===== src/rtl/pipe_ctrl.sv =====
// pipe_ctrl: Y86-64 five-stage pipeline control (stall/bubble, cc enable, halt FSM, perf counters)
// Ports:
//   clk, reset              clock and asynchronous active-high reset
//   D_icode                 icode held in D
//   d_srcA, d_srcB          decode source registers (0xF = none)
//   E_icode, E_dstM         icode and load destination held in E
//   e_Cnd                   branch condition from execute
//   m_stat, W_stat          status leaving memory / held in W
//   F_stall..W_stall        per-register stall and bubble controls
//   set_cc                  condition-code write enable
//   halted                  pipeline frozen
//   stall_cnt, bubble_cnt   saturating activity counters
module pipe_ctrl #(
    parameter int RET_BUBBLES = 3,
    parameter int CNT_W       = 32
) (
    input  logic             clk,
    input  logic             reset,
    input  logic [3:0]       D_icode,
    input  logic [3:0]       d_srcA,
    input  logic [3:0]       d_srcB,
    input  logic [3:0]       E_icode,
    input  logic [3:0]       E_dstM,
    input  logic             e_Cnd,
    input  logic [3:0]       m_stat,
    input  logic [3:0]       W_stat,
    output logic             F_stall,
    output logic             D_stall,
    output logic             D_bubble,
    output logic             E_bubble,
    output logic             M_bubble,
    output logic             W_stall,
    output logic             set_cc,
    output logic             halted,
    output logic [CNT_W-1:0] stall_cnt,
    output logic [CNT_W-1:0] bubble_cnt
);
    localparam logic [3:0] I_JXX = 4'h7, I_OPQ = 4'h6, I_MRMOVQ = 4'h5, I_RET = 4'h9, I_POPQ = 4'hB;
    localparam logic [3:0] S_AOK = 4'h1, R_NONE = 4'hF;
    typedef enum logic [1:0] {ST_RUN, ST_DRAIN, ST_HALTED} state_t;
    state_t           r_state, w_state_nxt;
    logic [2:0]       r_ret_cnt, w_ret_nxt;
    logic [CNT_W-1:0] r_stall_cnt, r_bubble_cnt;
    logic             w_lu, w_mp, w_retD, w_ret_busy, w_m_exc, w_w_exc;
    assign w_lu       = (E_icode == I_MRMOVQ || E_icode == I_POPQ) && E_dstM != R_NONE &&
                        (E_dstM == d_srcA || E_dstM == d_srcB);
    assign w_mp       = E_icode == I_JXX && !e_Cnd;
    assign w_retD     = D_icode == I_RET;
    assign w_ret_busy = r_ret_cnt != 3'd0;
    assign w_m_exc    = m_stat != S_AOK;
    assign w_w_exc    = W_stat != S_AOK;
    assign stall_cnt  = r_stall_cnt;
    assign bubble_cnt = r_bubble_cnt;
    // Output decode; reset forces bubbles into D/E/M while it is asserted.
    always_comb begin
        F_stall  = 1'b0;
        D_stall  = 1'b0;
        D_bubble = 1'b0;
        E_bubble = 1'b0;
        M_bubble = 1'b0;
        W_stall  = 1'b0;
        set_cc   = 1'b0;
        halted   = 1'b0;
        if (reset) begin
            D_bubble = 1'b1;
            E_bubble = 1'b1;
            M_bubble = 1'b1;
        end else if (r_state == ST_HALTED) begin
            F_stall = 1'b1;
            D_stall = 1'b1;
            W_stall = 1'b1;
            halted  = 1'b1;
        end else if (r_state == ST_DRAIN) begin
            F_stall  = 1'b1;
            D_bubble = 1'b1;
            E_bubble = 1'b1;
            M_bubble = 1'b1;
        end else begin
            F_stall  = w_lu | w_retD | w_ret_busy;
            D_stall  = w_lu;
            // a load-use stall holds the ret in D instead of bubbling it
            D_bubble = w_mp | (!w_lu & (w_retD | w_ret_busy));
            E_bubble = w_mp | w_lu;
            M_bubble = w_m_exc | w_w_exc;
            set_cc   = E_icode == I_OPQ && !w_m_exc && !w_w_exc;
        end
    end
    always_comb begin
        w_state_nxt = r_state;
        w_ret_nxt   = 3'd0;
        if (r_state == ST_RUN) begin
            w_state_nxt = w_w_exc ? ST_HALTED : w_m_exc ? ST_DRAIN : ST_RUN;
            // accepted ret: this cycle is the first bubble, count the rest
            w_ret_nxt   = w_mp ? 3'd0 :
                          (w_retD && !w_lu && !w_ret_busy) ? 3'(RET_BUBBLES - 1) :
                          w_ret_busy ? r_ret_cnt - 3'd1 : 3'd0;
        end else if (r_state == ST_DRAIN) begin
            w_state_nxt = w_w_exc ? ST_HALTED : ST_DRAIN;
        end
    end
    always_ff @(posedge clk or posedge reset) begin
        if (reset) begin
            r_state      <= ST_RUN;
            r_ret_cnt    <= 3'd0;
            r_stall_cnt  <= '0;
            r_bubble_cnt <= '0;
        end else begin
            r_state   <= w_state_nxt;
            r_ret_cnt <= w_ret_nxt;
            if (r_state == ST_RUN && F_stall && !(&r_stall_cnt))
                r_stall_cnt <= r_stall_cnt + CNT_W'(1);
            if (E_bubble && !(&r_bubble_cnt))
                r_bubble_cnt <= r_bubble_cnt + CNT_W'(1);
        end
    end
endmodule


===== config.mk =====
export PLATFORM = asap7
export DESIGN_NAME = pipe_ctrl
export DESIGN_NICKNAME = d
export VERILOG_FILES = /design/src/rtl/pipe_ctrl.sv
export SDC_FILE = /design/constraint.sdc
export NUM_CORES = 1
export LEC_CHECK = 0
export ABC_AREA = 0
export BUFFER_PORTS_ARGS = -buffer_cell BUFx2_ASAP7_75t_R
export CAP_MARGIN = 10
export CELL_PAD_IN_SITES_DETAIL_PLACEMENT = 1
export CELL_PAD_IN_SITES_GLOBAL_PLACEMENT = 1
export CORE_MARGIN = 2
export CORE_UTILIZATION = 47
export CORNER = BC
export CTS_CLUSTER_SIZE = 30
export DETAILED_ROUTE_END_ITERATION = 16
export PLACE_DENSITY = 0.95
export SYNTH_ARGS = -nofsm -noshare
export SYNTH_HDL_FRONTEND = slang
export SYNTH_SLANG_ARGS = --single-unit
export TNS_END_PERCENT = 30

===== constraint.sdc =====
# times in ps, capacitances in fF
create_clock -name clk -period 490 [get_ports clk]
set_input_delay 24.5 -clock clk [delete_from_list [all_inputs] [get_ports clk]]
set_output_delay 24.5 -clock clk [all_outputs]
set_load 1 [all_outputs]

==> results.ini <==
[detailed_routing]
route.vias.total = 4037
wl_per_cell_um = 2.03
drt_iter0_drc = 67
wl_m2_um = 446
final_antenna_net_count = 0
m4_length_um = 162
avgViaCountPerCell = 6.22
firstDrtPassIters = 4
drc = 0
wirelength_um = 1320
dr_wl_m3_um = 668

[finish]
finalCoreUtilization = 0.605
areaGrowthSynthToFinish_pct = 25.0
fin_nets = 595
final_cell_area_um2 = 71.3
layout-drive-gt1-share = 0.322
antennaDiodeCount = 0

[timing]
finalHoldViolations = 0
timing.final.crit_share = 0.638
worst_pin_slew_ps = 181
fin_crit_ps = 313
max_slew_margin = 0.433
rsz0062_at_grt = no
clock.fmax_mhz = 3200
drv_slew = 0
fin_setup_tns_ps = 0
skew_ps = 2.96
setup_violations = 0

[synth]
synth_area_per_cell_um2 = 0.147
yosysTopAreaCell = DFFASRHQNx1
synthTopCellsByArea = DFFASRHQNx1 (46%), XNOR2x1 (8.9%), INVx1 (6.5%)
synth-seq-cells = 69
postSynthCellCount = 389
yosys.cell_types.count = 31
netlist_area_um2 = 57.0
yosys_warnings = 1
synth_top_area_frac = 0.459
yosysSeqAreaShare = 0.459

[grt]
grt_use_total = 0.0710
grt_max_degree = 70
grt_pass1_wl_um = 2090
grt_pass1_vias = 3965
overflow = 0

[clock_network]
postCtsSetupBuffers = 0
cts-resized-gates = 0
hold_buffers = 0
cts_max_path_buffers = 2
cts.sinks = 69
insertion_delay_ps = 47
h-tree-depth = 3
cts_made_buffers = 9
cts_root_buf = BUFx4
path_clk_slew_ps = 17
cts_tree = done

[outcome]
outcome = complete, no violations

[placed_design]
gp_congestion = 0.566
place_hpwl_um = 1070
placed_area_um2 = 69.1
port-buffer-count = 102

[power_and_ir_drop]
vdd_drop_max_mv = 5.18
power_density_nw_per_um2 = 7240
power.leakage_nw = 39.1
finalPower_uw = 516

[die]
ioPinCount = 103
start_util = 0.484
die_area_um2 = 225
chipHeight_um = 15.0
die_w_um = 15.0
rows = 40
coreArea_um2 = 118

[worst_hold_path]
min_path_type = in2reg

[critical_path]
start_kind = register
critPathKind = reg2reg
arrival_ps = 345
cp-end-kind = register
regToRegSetupSlack_ps = 177
crit_fanout = 30
worstPathRequired_ps = 523

[flow_run]
drv_cap = 0

==> routing by layer <==
metal  track usage  vias to the layer above  part of all wire
M1               -                     1497                 -
M2           0.141                     2238              0.34
M3           0.148                      245              0.51
M4          0.0391                       55              0.12
M5          0.0183                        2             0.033
M6               0                        0                 0
M7               0                        -                 0
==> cell usage after synthesis <==
master,instances
AND2x2,15
AND3x1,8
AND3x2,1
AND4x1,7
AND5x1,2
AO21x1,6
AO221x1,2
AOI211x1,1
AOI21x1,2
AOI221x1,1
BUFx2,2
BUFx3,3
BUFx6f,2
DFFASRHQNx1,69
INVx1,85
NAND2x1,8
NOR2x1,13
NOR3x1,3
OA211x2,1
OA21x2,5
OA31x2,1
OAI21x1,12
OR2x2,11
OR3x1,37
OR3x2,1
OR4x1,27
OR5x1,6
TIEHIx1,1
XNOR2x1,29
XNOR2x2,20
XOR2x2,8
==> flip-flops by register name, indices dropped and copies added (netlist names) <==
signal and count:
r_state 2, bubble_cnt 32, stall_cnt 32, r_ret_cnt 3
==> path summary, 6_finish.rpt <==
| path | end | from | depth (start not counted) |
|---|---|---|---|
| worst max-delay path | bubble_cnt[19]$_DFFE_PP0P_ | bubble_cnt[1]$_DFFE_PP0P_ | 6 |
| worst min-delay path | r_state[0]$_DFFE_PP0P_ | W_stat[1] | 4 |
| worst max register to register | bubble_cnt[19]$_DFFE_PP0P_ | bubble_cnt[1]$_DFFE_PP0P_ | 6 |
| worst min register to register | stall_cnt[31]$_DFFE_PP0P_ | stall_cnt[31]$_DFFE_PP0P_ | 1 |
| max in group asynchronous | bubble_cnt[12]$_DFFE_PP0P_ | reset | 3 |
| min in group asynchronous | r_ret_cnt[1]$_DFF_PP0_ | reset | 3 |
==> where the power goes <==
group | leakage (nW) | total, mW | internal (mW) | switching [mW]
logic | 29.2 | 0.116 | 0.0591 | 0.0565
clock network | 1.78 | 0.183 | 0.107 | 0.0759
registers | 8.15 | 0.218 | 0.194 | 0.0238
==> critical path: stages, from the launching register on <==
cell and delay [ps]:
DFFASRHQNx1 56, OR4x1 46, OR4x1 35, NOR3x1 9, AO221x1 86, NOR3x1 37
XNOR2x2 27
==> per-stage QoR <==
step | instances | hold WS [ps] | setup WS [ps]
floorplan | 457 | 38.0 | 172
global placement | 633 | 40.1 | 193
detailed placement | 633 | 40.2 | 184
CTS | 649 | 8.54 | 180
global route | 649 | 8.82 | 166
finish | 649 | 9.29 | 177
==> cell usage in the layout (no fill, tap or decap), types with 7 or more instances in the layout <==
cell type,Yosys,layout
OR2x2,11,11
NAND2x1,8,8
OR3x1,37,37
XNOR2x2,20,20
OAI21x1,12,12
AND3x1,8,8
XNOR2x1,29,29
TIEHIx1,1,69
AND2x2,15,15
INVx1,85,84
NOR2x1,13,13
BUFx4,0,9
DFFASRHQNx1,69,69
BUFx2,2,103
AND4x1,7,7
XOR2x2,8,8
OR4x1,27,27
==> layout make-up <==
| cell class | instances | area, um2 |
|---|---|---|
| clock inverter | 1 | 0.0875 |
| clock buffer | 15 | 2.04 |
| tap | 80 | 2.33 |
| sequential | 69 | 26.2 |
| tie | 69 | 3.02 |
| timing repair buffer | 103 | 7.52 |
| fill | 890 | 46.5 |
| inverter | 85 | 3.73 |
| multi-input combinational | 227 | 26.4 |
==> logic make-up after synthesis <==
| family | after synthesis | share of synthesized area |
|---|---|---|
| AOI/OAI and AO/OA | 31 | 0.0645 |
| xor gates and xnor gates | 57 | 0.168 |
| buffers and inverters | 92 | 0.0775 |
| DFF | 69 | 0.459 |
| other | 1 | 0.000767 |
| and+or+nand+nor | 139 | 0.230 |
(Power assumes the default switching activity.)
